===== src/rtl/psram_bus_bridge.sv =====
`default_nettype none
// ============================================================================
// Module   : psram_bus_bridge
// Brief    : Byte-wide valid/ready request bridge in front of PsramController.
//            Optional one-word read cache: define PSRAM_BRIDGE_READ_CACHE_EN.
// Revision : 1.0
// ============================================================================
module psram_bus_bridge #(
    parameter int CPU_AW      = 19,
    parameter int MEM_AW      = 22,
    parameter int ACK_TIMEOUT = 4
) (
    input  logic              clock,
    input  logic              reset,
    input  logic              req_valid,
    output logic              req_ready,
    input  logic              req_write,
    input  logic [CPU_AW-1:0] req_addr,
    input  logic [7:0]        req_wdata,
    output logic              rsp_valid,
    output logic [7:0]        rsp_rdata,
    output logic              error,
    output logic              mem_read,
    output logic              mem_write,
    output logic              mem_byte_write,
    output logic [MEM_AW-1:0] mem_addr,
    output logic [15:0]       mem_din,
    input  logic [15:0]       mem_dout,
    input  logic              mem_busy
);

    localparam int CNT_W = (ACK_TIMEOUT > 1) ? $clog2(ACK_TIMEOUT) : 1;
    localparam logic [CNT_W-1:0] CNT_LAST = CNT_W'(ACK_TIMEOUT - 1);

    typedef enum logic [2:0] {
        S_INIT      = 3'd0,
        S_IDLE      = 3'd1,
        S_ISSUE     = 3'd2,
        S_WAIT_BUSY = 3'd3,
        S_WAIT_DONE = 3'd4,
        S_RESP      = 3'd5
    } state_t;

    state_t             state_q, state_d;
    logic [CPU_AW-1:0]  addr_q;
    logic               write_q;
    logic [7:0]         wdata_q;
    logic [7:0]         rdata_q;
    logic               error_q;
    logic               tmo_q;
    logic               hit_rsp_q;
    logic [CNT_W-1:0]   cnt_q;

    logic               w_accept;
    logic               w_hit;
    logic               w_hit_accept;
    logic               w_miss_accept;
    logic [7:0]         w_hit_byte;
    logic               w_tmo;
    logic               w_capture;
    logic [7:0]         w_rd_byte;

    assign w_accept      = req_valid & (state_q == S_IDLE);
    assign w_hit_accept  = w_accept & ~req_write & w_hit;
    assign w_miss_accept = w_accept & ~w_hit_accept;
    // A timed-out transaction never samples mem_dout, even if busy later falls.
    assign w_capture     = (state_q == S_WAIT_DONE) & ~mem_busy & ~tmo_q;
    assign w_rd_byte     = addr_q[0] ? mem_dout[15:8] : mem_dout[7:0];

    assign mem_addr  = MEM_AW'(addr_q);
    assign mem_din   = {wdata_q, wdata_q};
    assign rsp_rdata = rdata_q;
    assign error     = error_q;

    always_ff @(posedge clock) begin
        if (reset) begin
            state_q <= S_INIT;
        end else begin
            state_q <= state_d;
        end
    end

    always_comb begin
        state_d        = state_q;
        w_tmo          = 1'b0;
        req_ready      = 1'b0;
        rsp_valid      = hit_rsp_q;
        mem_read       = 1'b0;
        mem_write      = 1'b0;
        mem_byte_write = 1'b0;
        case (state_q)
            S_INIT: begin
                if (!mem_busy) state_d = S_IDLE;
            end
            S_IDLE: begin
                req_ready = 1'b1;
                if (w_miss_accept) state_d = S_ISSUE;
            end
            S_ISSUE: begin
                mem_read       = ~write_q;
                mem_write      = write_q;
                mem_byte_write = write_q;
                state_d        = S_WAIT_BUSY;
            end
            S_WAIT_BUSY: begin
                mem_byte_write = write_q;
                if (mem_busy) begin
                    state_d = S_WAIT_DONE;
                end else if (cnt_q == CNT_LAST) begin
                    w_tmo   = 1'b1;
                    state_d = S_WAIT_DONE;
                end
            end
            S_WAIT_DONE: begin
                mem_byte_write = write_q;
                if (!mem_busy || tmo_q) state_d = S_RESP;
            end
            S_RESP: begin
                mem_byte_write = write_q;
                rsp_valid      = 1'b1;
                state_d        = S_IDLE;
            end
            default: state_d = S_INIT;
        endcase
    end

    always_ff @(posedge clock) begin
        if (reset) begin
            addr_q    <= '0;
            write_q   <= 1'b0;
            wdata_q   <= 8'h00;
            rdata_q   <= 8'h00;
            error_q   <= 1'b0;
            tmo_q     <= 1'b0;
            hit_rsp_q <= 1'b0;
            cnt_q     <= '0;
        end else begin
            hit_rsp_q <= w_hit_accept;
            if (w_accept) begin
                addr_q  <= req_addr;
                write_q <= req_write;
                wdata_q <= req_wdata;
            end
            if (w_hit_accept) rdata_q <= w_hit_byte;
            if (state_q == S_ISSUE) begin
                cnt_q <= '0;
                tmo_q <= 1'b0;
            end else if (state_q == S_WAIT_BUSY && !mem_busy) begin
                cnt_q <= cnt_q + 1'b1;
            end
            if (w_tmo) begin
                error_q <= 1'b1;
                tmo_q   <= 1'b1;
                rdata_q <= 8'h00;
            end
            if (w_capture) rdata_q <= w_rd_byte;
        end
    end

`ifdef PSRAM_BRIDGE_READ_CACHE_EN
    logic               cache_valid_q;
    logic [CPU_AW-2:0]  cache_tag_q;
    logic [15:0]        cache_data_q;
    logic               w_tag_match;

    assign w_tag_match = cache_valid_q & (cache_tag_q == req_addr[CPU_AW-1:1]);
    assign w_hit       = w_tag_match & ~req_write;
    assign w_hit_byte  = req_addr[0] ? cache_data_q[15:8] : cache_data_q[7:0];

    // Writes to the cached word patch the cache at accept and still go to memory.
    always_ff @(posedge clock) begin
        if (reset) begin
            cache_valid_q <= 1'b0;
            cache_tag_q   <= '0;
            cache_data_q  <= 16'h0000;
        end else if (w_accept && req_write && w_tag_match) begin
            if (req_addr[0]) cache_data_q[15:8] <= req_wdata;
            else             cache_data_q[7:0]  <= req_wdata;
        end else if (w_capture && !write_q) begin
            cache_valid_q <= 1'b1;
            cache_tag_q   <= addr_q[CPU_AW-1:1];
            cache_data_q  <= mem_dout;
        end
    end
`else
    assign w_hit      = 1'b0;
    assign w_hit_byte = 8'h00;
`endif

endmodule
`default_nettype wire


===== config.mk =====
export PLATFORM = ihp-sg13g2
export DESIGN_NAME = psram_bus_bridge
export DESIGN_NICKNAME = d
export VERILOG_FILES = /design/src/rtl/psram_bus_bridge.sv
export SDC_FILE = /design/constraint.sdc
export NUM_CORES = 1
export LEC_CHECK = 0
export ABC_AREA = 1
export BUFFER_PORTS_ARGS = -buffer_cell sg13g2_buf_4
export CORE_UTILIZATION = 44
export DETAILED_ROUTE_END_ITERATION = 7
export PLACE_DENSITY = 0.77
export SKIP_LAST_GASP = 1
export SLEW_MARGIN = 20
export SYNTH_ARGS = -nofsm -noshare
export SYNTH_HDL_FRONTEND = slang
export SYNTH_SLANG_ARGS = --single-unit

===== constraint.sdc =====
create_clock -name clock -period 0.8 [get_ports clock]
set_clock_uncertainty 0.05 [all_clocks]
set_input_delay 0.08 -clock clock [delete_from_list [all_inputs] [get_ports clock]]
set_output_delay 0.08 -clock clock [all_outputs]
set_load 0.005 [all_outputs]

==> After elaboration in Yosys (flattened, before gate mapping) <==
Cells that the tools add are included.
{ "classes": {"add_sub_neg": 1, "n_eq_ne": 10, "n_mux": 19, "bitwise": 6, "reduce_logical": 9} }
{ "ops": {"columns": ["op", "count"], "rows": [
  ["two-way mux 8 bit", 3],
  ["one-hot mux 3 bit (6 select lines)", 1],
  ["two-way mux 3 bit", 5],
  ["two-way mux 1 bit", 10],
  ["equality test 3 x 2 -> 1 bit, second input constant", 2],
  ["equality test 3 bit, second input constant", 2],
  ["!= test 2 bit, second input constant", 2],
  ["AND reduction 4 bit", 1],
  ["nonzero test 2 bit", 2],
  ["OR reduction 4 bit", 1],
  ["bitwise AND 1 bit", 3],
  ["equality test 3 x 1 -> 1 bit, second input constant", 1],
  ["logical NOT 3 bit", 1],
  ["!= test 3 bit, second input constant", 1],
  ["inverter 1 bit", 3],
  ["adder 2 x 1 -> 2 bit, second input constant", 1],
  ["equality test 2 bit, second input constant", 1],
  ["!= test 2 x 1 -> 1 bit, second input constant", 1],
  ["OR reduction 2 bit", 1],
  ["logical AND 1 bit", 1],
  ["logical NOT 1 bit", 1],
  ["logical OR 1 bit", 1]
]} }
{ "word_totals": {"reg_bits": 43, "in_bits": 48, "out_inout_bits": 52, "word_cells": 53} }

==> Logic depth before layout (Yosys ltp) <==
Gate-level depths: netlist of run 1.
{ "logic_depth": {"depth_word": 6, "depth_mapped": 8} }

==> Worst setup path before layout of run 1 <==
OpenSTA, ideal clock, no wires.
{ "synth_timing": {"path_type": "flip-flop to flip-flop", "from": "register state_q[2]", "to": "register write_q", "setup_ns": 0.123, "arrival_time_ns": 0.749, "path_slack_ns": -0.122, "path_stages_with_launch": 9, "path_cell_list": "dfrbpq_1 -> inv_4 -> nand2_2 -> nor2_2 -> nand2_2 -> buf_4 -> buf_8 -> o21ai_1 -> a21oi_1"} }
{ "synth_via": {"elab_chain_len": 2} }
{ "synth_lines": {"columns": ["element", "line", "text"], "rows": [
  ["from (decl)", "44", "state_t state_q, state_d;"],
  ["from (signal assigned)", "79", "state_q <= state_d;"],
  ["equality test 3 x 1 -> 1 bit", "63", "assign w_accept = req_valid & (state_q == S_IDLE);"],
  ["bitwise AND 1 bit", "63", null],
  ["to (signal assigned)", "141", "write_q <= req_write;"],
  ["to (decl)", "46", "logic write_q;"]
]} }
No other way between the ends.
A chain may end at the register's enable or synchronous reset.

==> Worst setup path after layout of run 1 <==
{ "layout_timing": {"from": "register state_q[1]", "to": "output port mem_read"} }
{ "layout_via": {"elab_chain_len": 2} }
{ "layout_lines": {"columns": ["element", "line", "text"], "rows": [
  ["equality test 3 x 2 -> 1 bit", "91", "case (state_q)"],
  ["two-way mux 1 bit", "91", null],
  ["to (decl)", "23", "output logic mem_read,"]
]} }
No other way between the ends.

==> results of run 1 <==
## worst min-delay path by stage
stage,start,slack (ns),to
2_1_floorplan,reset,0.08,rsp_rdata[0]$_SDFFE_PP0P_
3_3_place_gp,addr_q[5]$_SDFFE_PP0P_,0.23,addr_q[5]$_SDFFE_PP0P_
3_5_place_dp,addr_q[7]$_SDFFE_PP0P_,0.23,addr_q[7]$_SDFFE_PP0P_
4_1_cts,req_wdata[5],0.0002,wdata_q[5]$_SDFFE_PP0P_
5_1_grt,req_write,-0.002,write_q$_SDFFE_PP0P_
6_report,req_addr[17],0.009,addr_q[17]$_SDFFE_PP0P_
## metal layers
layer   GRT usage (%)  up-vias  wire [um]
Metal2           21.8      903       5970
Metal4              0        0        192
Metal5              0        -          0
Metal3           10.2       42       3360
Metal1              -     1184          -
## synthesized netlist by cell type (all sizes together)
master	instances
a22oi	1
nor2b	11
nor3	5
nand3	10
nor2	13
dfrbpq	43
nand4	1
nand2	14
and2	1
a21oi	48
tielo	1
o21ai	30
nand2b	8
buf	25
inv	37
tiehi	1
## what timing repair did
item	4_1_cts	5_1_grt
hold endpoints to repair	7	7
hold buffers	7	7
setup endpoints to repair	48	49
setup buffers	17	6
resized for setup	31	19
pin swaps	11	7
## cell usage in the layout (no fill, tap or decap), drive strengths merged
| cell | n |
|---|---|
| a21oi | 48 |
| a22oi | 1 |
| and2 | 1 |
| buf | 165 |
| dfrbpq | 43 |
| dlygate4sd3 | 14 |
| inv | 42 |
| nand2 | 14 |
| nand2b | 8 |
| nand3 | 10 |
| nand4 | 1 |
| nor2 | 13 |
| nor2b | 11 |
| nor3 | 5 |
| o21ai | 30 |
| tiehi | 43 |
| tielo | 3 |
## stage by stage
stage | hold slack (ns) | util, % | power (mW)
detailed placement | 0.231 | 67.9 | 4.32
global placement | 0.228 | 67.7 | 4.29
CTS | 0.000231 | 74.3 | 5.38
global route | -0.00166 | 76.9 | 5.69
finish | 0.00933 | 76.9 | 5.45
floorplan | 0.0827 | - | 3.76
## power breakdown
part	total (mW)	internal [mW]	switching, mW
sequential	3.27	3.18	0.0909
combinational	1.25	0.748	0.505
clock	0.924	0.432	0.491
## critical path: cells and delay by family, from the launching register on
kind,cells,cell delay [ns]
and+or+nand+nor,2,0.17
buffers and inverters,3,0.31
DFF,1,0.22
## area by class of cell
type | instances | area (um^2)
Timing Repair Buffer | 170 | 2300
Sequential cell | 43 | 2110
Fill cell | 366 | 1950
Multi-Input combinational cell | 142 | 1370
Tie cell | 46 | 334
Inverter | 37 | 221
Clock buffer | 9 | 131
Clock inverter | 5 | 27.2
## cell families (layout without fill, tap and decap cells)
family	count (synthesis)	in the layout
other cells	2	46
compound gates	79	79
simple gates	63	63
buf+inv	62	221
flops	43	43
## sequential cells by signal, summed over array words and instances (netlist names)
register / flops
addr_q: 19
rsp_rdata: 8
wdata_q: 8
state_q: 3
cnt_q: 2
error: 1
tmo_q: 1
write_q: 1
==> results.cfg, run 1 <==
[timing]
min_period_over_period_pct = 131
slew_headroom_pct = 92.0
min_period_ns = 1.04
tightest_slew_ns = 0.200
drv_fanout = 0
setup_viol = 48
hold_viol = 0
grt_setup_unrepaired = true
tns_ns = -8.23
finalWorstSetupSlack_ns = -0.245
slew_viol_final = 0
fmaxAchievable_mhz = 957

[hold_path]
hold_class = primary input to flop
whs_path_depth = 3

[synth]
synth_cell_type_count = 24
synth_comb_area_leader = compound AO/OA/AOI/OAI gates
synth_compound_area_share_pct = 18.6
synth-seq-cells = 43
netlist_area_um2 = 3860
synthCells = 249
synth-xor-area-share_pct = 0
yosys_warnings = 1
synthSimpleGateAreaFrac_pct = 14.3
synth_mux_area_share_pct = 0
synth_top_area_share_pct = 54.5
seq_area_frac_synth_pct = 54.5
yosysTopAreaCell = dfrbpq_1
synthTopCellsByArea = dfrbpq_1, a21oi_1, o21ai_1
avgSynthCellArea_um2 = 15.5

[power_and_ir_drop]
power_density_nw_per_um2 = 839
p_leak_nw = 180
ir_drop_v = 0.00598

[worst_setup_path]
criticalPathCategory = flop to output port
critical_path.max_stage_delay_ns = 0.22
crit_chain = buf_8 > nand3_1 > buf_2 > nor2_2 > buf_4
worst_setup_path_end_kind = output port
r2r-end = addr_q[3]$_SDFFE_PP0P_
r2r_start = state_q[1]$_SDFFE_PP0P_
crit_path_max_fanout = 5
crit_path_end = mem_read
reg2reg_depth = 7
crit_arrival_ns = 0.91
crit_path_start_kind = flop
reg2reg_slack_ns = -0.20
worstPathRequired_ns = 0.67
setup.worst_path.start = state_q[1]$_SDFFE_PP0P_
cp_slowest_cell = dfrbpq_2

[global_routing]
grt_start_max_net_pins = 9
grt_use_total_pct = 7.63
antenna_found_initial = 0
grt_pass1_vias = 2155
grt_pass1_wl_um = 13800
overflow = 0

[layout]
design_area_um2 = 6500
nets = 497
drive_above_1_share_pct = 38.3
area_growth_pct = 68.1
antenna_cells = 0
stdcell_count = 452

[placement]
post-place-cells = 406
portBuffers = 96
post-place-ws_ns = -0.249
dp_hpwl_um = 7250
place_area_um2 = 5740
gp_congestion = 0.524

[die]
die_x_um = 129
num_rows = 24
start_util_pct = 45.7
die-area_um2 = 16600
die_y_um = 129
io_pins = 100
core_um2 = 8450
tapCellCount = 0

[routing]
postRouteAntennaNets = 0
routed_via_density = 4.71
vias = 2129
drc = 0
dr.first_iter.drc_count = 104
wl_per_cell_um = 21.0
wl_um = 9510
dr.pass1.iters = 4

[cts]
ctsLongestPathBuffers = 2
clk_pin_slew_ns = 0.05
cts_buffers = 9
clock-sinks = 43
htree_levels = 3
cts_tree = done
clock_latency_ns = 0.22
root_buffer = buf_4

[status]
violations = setup timing
run_status = finished with violations

[job]
maxCapViolCount = 0
(Power assumes the default switching activity.)
==> run 2: changes to the inputs <==
--- a/config.mk
+++ b/config.mk
@@ -7,9 +7,9 @@
 export LEC_CHECK = 0
 export ABC_AREA = 1
 export BUFFER_PORTS_ARGS = -buffer_cell sg13g2_buf_4
-export CORE_UTILIZATION = 44
+export CORE_UTILIZATION = 49
 export DETAILED_ROUTE_END_ITERATION = 7
-export PLACE_DENSITY = 0.77
+export PLACE_DENSITY = 0.82
 export SKIP_LAST_GASP = 1
 export SLEW_MARGIN = 20
 export SYNTH_ARGS = -nofsm -noshare
==> constraint.sdc (replaced) <==
create_clock -name clock -period 1 [get_ports clock]
set_clock_uncertainty 0.05 [all_clocks]
set_input_delay 0.1 -clock clock [delete_from_list [all_inputs] [get_ports clock]]
set_output_delay 0.1 -clock clock [all_outputs]
set_load 0.005 [all_outputs]
==> run 2 against run 1 <==
  * The flow still finishes with violations (setup timing)
  * Largest cell class is now flip-flops and latches
  * Final cell count fell by 7.5%
  * Critical path type unchanged
  * Clock power fell by 22%
  * Highest routed layer unchanged
  * Worst hold slack improved by 0.017 ns
  * Clock-buffer cell count unchanged
==> results.cfg, run 2 (synthesis results as in run 1) <==
[layout]
antenna_cells = 0
drive_above_1_share_pct = 33.7
regMostFlops = addr_q
fill_cells = 312
final_common_cell = buf_4
nets = 463
area_growth_pct = 57.0
most-common-layout-cells = buf_4, a21oi_1, tiehi
largest_reg_flops = 19

[cts]
clk_pin_slew_ns = 0.04
clock-sinks = 43
cts_tree = done
htree_levels = 3
root_buffer = buf_4
clock_latency_ns = 0.22
cts_buffers = 9
ctsLongestPathBuffers = 2

[die]
core_um2 = 7680
num_rows = 23
start_util_pct = 50.3
io_pins = 100
die_y_um = 124
tapCellCount = 0
die_x_um = 124
die-area_um2 = 15300

[worst_setup_path]
crit_chain = buf_8 > inv_4 > nand3_1 > nor2_1 > buf_4
crit_path_max_fanout = 4
critPathBufInv = 3
critical_path.max_stage_delay_ns = 0.20
cp_slowest_cell = dfrbpq_2
worst_setup_path_end_kind = output port
crit_path_start_kind = flop
worstPathRequired_ns = 0.85
crit_arrival_ns = 0.88
path_delay_family = simple AND/OR/NAND/NOR gates
criticalPathCategory = flop to output port

[global_routing]
overflow = 0
grt_use_total_pct = 7.74
antenna_found_initial = 0
grt_pass1_wl_um = 13200
grt_pass1_vias = 1996
grt_start_max_net_pins = 9

[timing]
min_period_over_period_pct = 103
finalWorstSetupSlack_ns = -0.0281
slew_viol_final = 0
hold_viol = 0
fmaxAchievable_mhz = 973
tns_ns = -0.104
setup_viol = 7
tightest_slew_ns = 0.177
grt_setup_unrepaired = true
slew_headroom_pct = 92.9
min_period_ns = 1.03
drv_fanout = 0

[routing]
wl_um = 8890
vias = 2008
postRouteAntennaNets = 0
routed_via_density = 4.80
drc = 0
dr.pass1.iters = 4
dr.first_iter.drc_count = 94
wl_per_cell_um = 21.3

[power_and_ir_drop]
power_density_nw_per_um2 = 702
ir_drop_v = 0.0115
fin_total_pwr_mw = 4.26
p_leak_nw = 157

[placement]
post-place-ws_ns = -0.0357
portBuffers = 96
gp_congestion = 0.513
dp_hpwl_um = 7030

[job]
maxCapViolCount = 0

[status]
run_status = finished with violations
violations = setup timing

[hold_path]
hold_class = primary input to flop
-- run 2: changes by cell type in the layout (fill, tap and decap cells not counted), moves of 4 or more --
cell and change:
a21oi_1 +5, a21oi_2 -5, buf_1 -7, buf_16 +4
buf_2 -8, buf_4 -4, buf_8 -6, dlygate4sd3_1 -13
nor2_1 +5, nor2_2 -5
-- run 2: path summary, 6_finish.rpt --
check / startpoint / to / slack, ns / cells after the start
setup / recovery: state_q[0]$_SDFFE_PP0P_ / mem_write / -0.03 / 5
hold / removal: req_addr[4] / addr_q[4]$_SDFFE_PP0P_ / 0.03 / 3
setup reg to reg: state_q[2]$_SDFFE_PP0P_ / write_q$_SDFFE_PP0P_ / -0.02 / 8
hold reg to reg: addr_q[15]$_SDFFE_PP0P_ / addr_q[15]$_SDFFE_PP0P_ / 0.24 / 2
-- run 2: where the power goes --
part	switching [mW]	internal, mW	total [mW]
Clock	0.374	0.345	0.720
Combinational	0.369	0.545	0.914
Sequential	0.0766	2.55	2.62
-- run 2: worst register-to-register path, stage delays in order (launching register included) --
cell and delay (ns):
dfrbpq_2 0.20, inv_4 0.04, nand2_2 0.06, nor2_2 0.08, nand2_2 0.11, buf_8 0.11, buf_1 0.08, o21ai_1 0.12
a21oi_1 0.05
-- run 2: layout make-up --
cell class,count,area (um^2),area share [%]
clock buffers,9,131,2.15
tie cells,46,334,5.50
multi-input cells,142,1300,21.5
flip-flops and latches,43,2110,34.8
clock inverters,5,27.2,0.449
inverters,37,218,3.59
repair buffers,136,1940,32.0
-- run 2: what timing repair did --
| action | 4_1_cts | 5_1_grt |
|---|---|---|
| setup buffers | 3 | 11 |
| hold buffers | 1 | 0 |
| pin swaps | 3 | 15 |
| gates resized for setup | 13 | 30 |
| gates cloned | 0 | 0 |
| endpoints found under the hold margin | 5 | 0 |
| endpoints found under the setup margin | 28 | 39 |
-- run 2: per-layer routing --
| metal | track usage [%] | part of all wire, % | wire length, um | vias to the layer above |
|---|---|---|---|---|
| Metal1 | - | - | - | 1123 |
| Metal5 | 0 | 0 | 0 | - |
| Metal4 | 0 | 2.3 | 207 | 0 |
| Metal3 | 9.97 | 35 | 3080 | 32 |
| Metal2 | 22.7 | 63 | 5610 | 853 |
-- run 2: per-stage QoR --
stage | instance area, um^2 | util [%] | hold slack [ns] | std cells
after detailed placement | 5520 | 71.9 | 0.221 | 389
after global placement | 5520 | 71.9 | 0.220 | 389
after global routing | 6070 | 79.0 | 0.00699 | 418
after CTS | 5760 | 75.0 | 0.0149 | 407
after floorplan | 4180 | - | 0.103 | 293
final | 6070 | 79.0 | 0.0261 | 418
==> run 3: changes to the inputs <==
--- a/config.mk
+++ b/config.mk
@@ -10,6 +10,7 @@
 export CORE_UTILIZATION = 49
 export DETAILED_ROUTE_END_ITERATION = 7
 export PLACE_DENSITY = 0.82
+export SKIP_CTS_REPAIR_TIMING = 1
 export SKIP_LAST_GASP = 1
 export SLEW_MARGIN = 20
 export SYNTH_ARGS = -nofsm -noshare
==> run 3 against run 2 <==
  * The run still ends with setup timing unresolved
  * Utilization increased by 1.6 points
  * Global-route usage fell by 0.19 points
  * Routed wire length increased by 7.4%
  * Clock power up 2%
  * Sequential power is essentially flat
  * Critical path type unchanged
  * Critical endpoint unchanged
  * Largest cell class unchanged
==> results.cfg, run 3 (synthesis results as in run 1) <==
[layout]
area_growth_pct = 60.1
nets = 467
stdcell_count = 422
regMostFlops = addr_q
final_common_cell = buf_4
drive_above_1_share_pct = 34.1
antenna_cells = 0
largest_reg_flops = 19
most-common-layout-cells = buf_4, a21oi_1, tiehi

[timing]
tns_ns = -0.411
slew_viol_final = 0
hold_viol = 0
tightest_slew_ns = 0.185
min_period_over_period_pct = 107
fmaxAchievable_mhz = 934
setup_viol = 19
slew_headroom_pct = 92.6
min_period_ns = 1.07
grt_setup_unrepaired = true
hold-worst-slack_ns = 0.0248
finalWorstSetupSlack_ns = -0.0706
drv_fanout = 0

[hold_path]
holdPathEnd = addr_q[7]$_SDFFE_PP0P_
hold_class = primary input to flop
min_from = req_addr[7]
whs_path_depth = 3

[placement]
gp_congestion = 0.513
post-place-cells = 389
portBuffers = 96
dp_hpwl_um = 7030

[cts]
clock_latency_ns = 0.22
clock-sinks = 43
cts_tree = done
cts_buffers = 9
htree_levels = 3
ctsLongestPathBuffers = 2
clk_pin_slew_ns = 0.05
root_buffer = buf_4

[die]
start_util_pct = 50.3
core_um2 = 7680
die_y_um = 124
die_x_um = 124
die-area_um2 = 15300
tapCellCount = 0
num_rows = 23
io_pins = 100

[job]
maxCapViolCount = 0

[power_and_ir_drop]
power_density_nw_per_um2 = 701
pwr-share-comb_pct = 22.6
seqPwrFrac_pct = 60.5
intPower_mw = 3.47
netSwitchingFraction_pct = 19.9
switchingPower_mw = 0.861
fin_total_pwr_mw = 4.34
p_leak_nw = 153
ir_drop_v = 0.0114
pwr-share-clk_pct = 16.9

[status]
run_status = finished with violations
violations = setup timing

[routing]
drc = 0
vias = 2110
dr.first_iter.drc_count = 125
wl_per_cell_um = 22.6
routed_via_density = 5.00
wl_um = 9550
dr.pass1.iters = 4
postRouteAntennaNets = 0

[global_routing]
grt_use_total_pct = 7.55
grt_pass1_vias = 1967
antenna_found_initial = 0
overflow = 0
grt_start_max_net_pins = 9
grt_pass1_wl_um = 12800

[worst_setup_path]
worst_setup_path_end_kind = output port
worstPathRequired_ns = 0.85
reg2reg_slack_ns = -0.05
crit_arrival_ns = 0.92
r2r-end = addr_q[1]$_SDFFE_PP0P_
crit_path_start_kind = flop
r2r_start = state_q[2]$_SDFFE_PP0P_
reg2reg_depth = 8
criticalPathCategory = flop to output port
crit_path_max_fanout = 4
## run 3: layout make-up
type	instances	area (um^2)
repair buffers	140	2040
clock inverters	5	27.2
inverters	37	225
fillers	299	1490
flip-flops and latches	43	2110
tie cells	46	334
clock buffers	9	131
multi-input cells	142	1320
## run 3: per-layer routing
| metal | part of all wire, % | wire [um] | track usage (%) | vias up |
|---|---|---|---|---|
| Metal3 | 34 | 3290 | 9.88 | 48 |
| Metal2 | 63 | 6020 | 22.0 | 938 |
| Metal5 | 0 | 0 | 0 | - |
| Metal1 | - | - | - | 1124 |
| Metal4 | 2.5 | 238 | 0 | 0 |
## run 3: power by group through the flow
stage | sequential, mW | combinational [mW] | clock (mW)
after floorplan | 2.63 | 0.361 | 0
after global placement | 2.64 | 0.722 | 0
after detailed placement | 2.65 | 0.739 | 0
after CTS | 2.62 | 0.742 | 0.752
after global routing | 2.63 | 1.06 | 0.820
final | 2.62 | 0.979 | 0.735
## run 3: how the worst max path moves through the flow
| stage | start | end | slack (ns) | cells after the start |
|---|---|---|---|---|
| 2_1_floorplan | state_q[2]$_SDFFE_PP0P_ | write_q$_SDFFE_PP0P_ | 0.08 | 8 |
| 3_3_place_gp | state_q[1]$_SDFFE_PP0P_ | rsp_rdata[5]$_SDFFE_PP0P_ | 0.004 | 6 |
| 3_5_place_dp | state_q[2]$_SDFFE_PP0P_ | addr_q[17]$_SDFFE_PP0P_ | -0.04 | 8 |
| 4_1_cts | state_q[0]$_SDFFE_PP0P_ | mem_write | -0.20 | 5 |
| 5_1_grt | state_q[0]$_SDFFE_PP0P_ | mem_write | -0.13 | 5 |
| 6_report | state_q[0]$_SDFFE_PP0P_ | mem_write | -0.07 | 5 |
## run 3: per-stage QoR
stage,instance area [um^2],worst slack [ns],utilization [%]
2_1_floorplan,4180,0.0783,-
3_3_place_gp,5520,0.00436,71.9
3_5_place_dp,5520,-0.0357,71.9
4_1_cts,5680,-0.200,73.9
5_1_grt,6190,-0.131,80.6
6_report,6190,-0.0706,80.6
## run 3: critical path, stage by stage (launching register included)
cell and delay, ns:
dfrbpq_2 0.20, buf_8 0.08, inv_8 0.02, nand3_1 0.16
nor2_1 0.11, buf_4 0.11
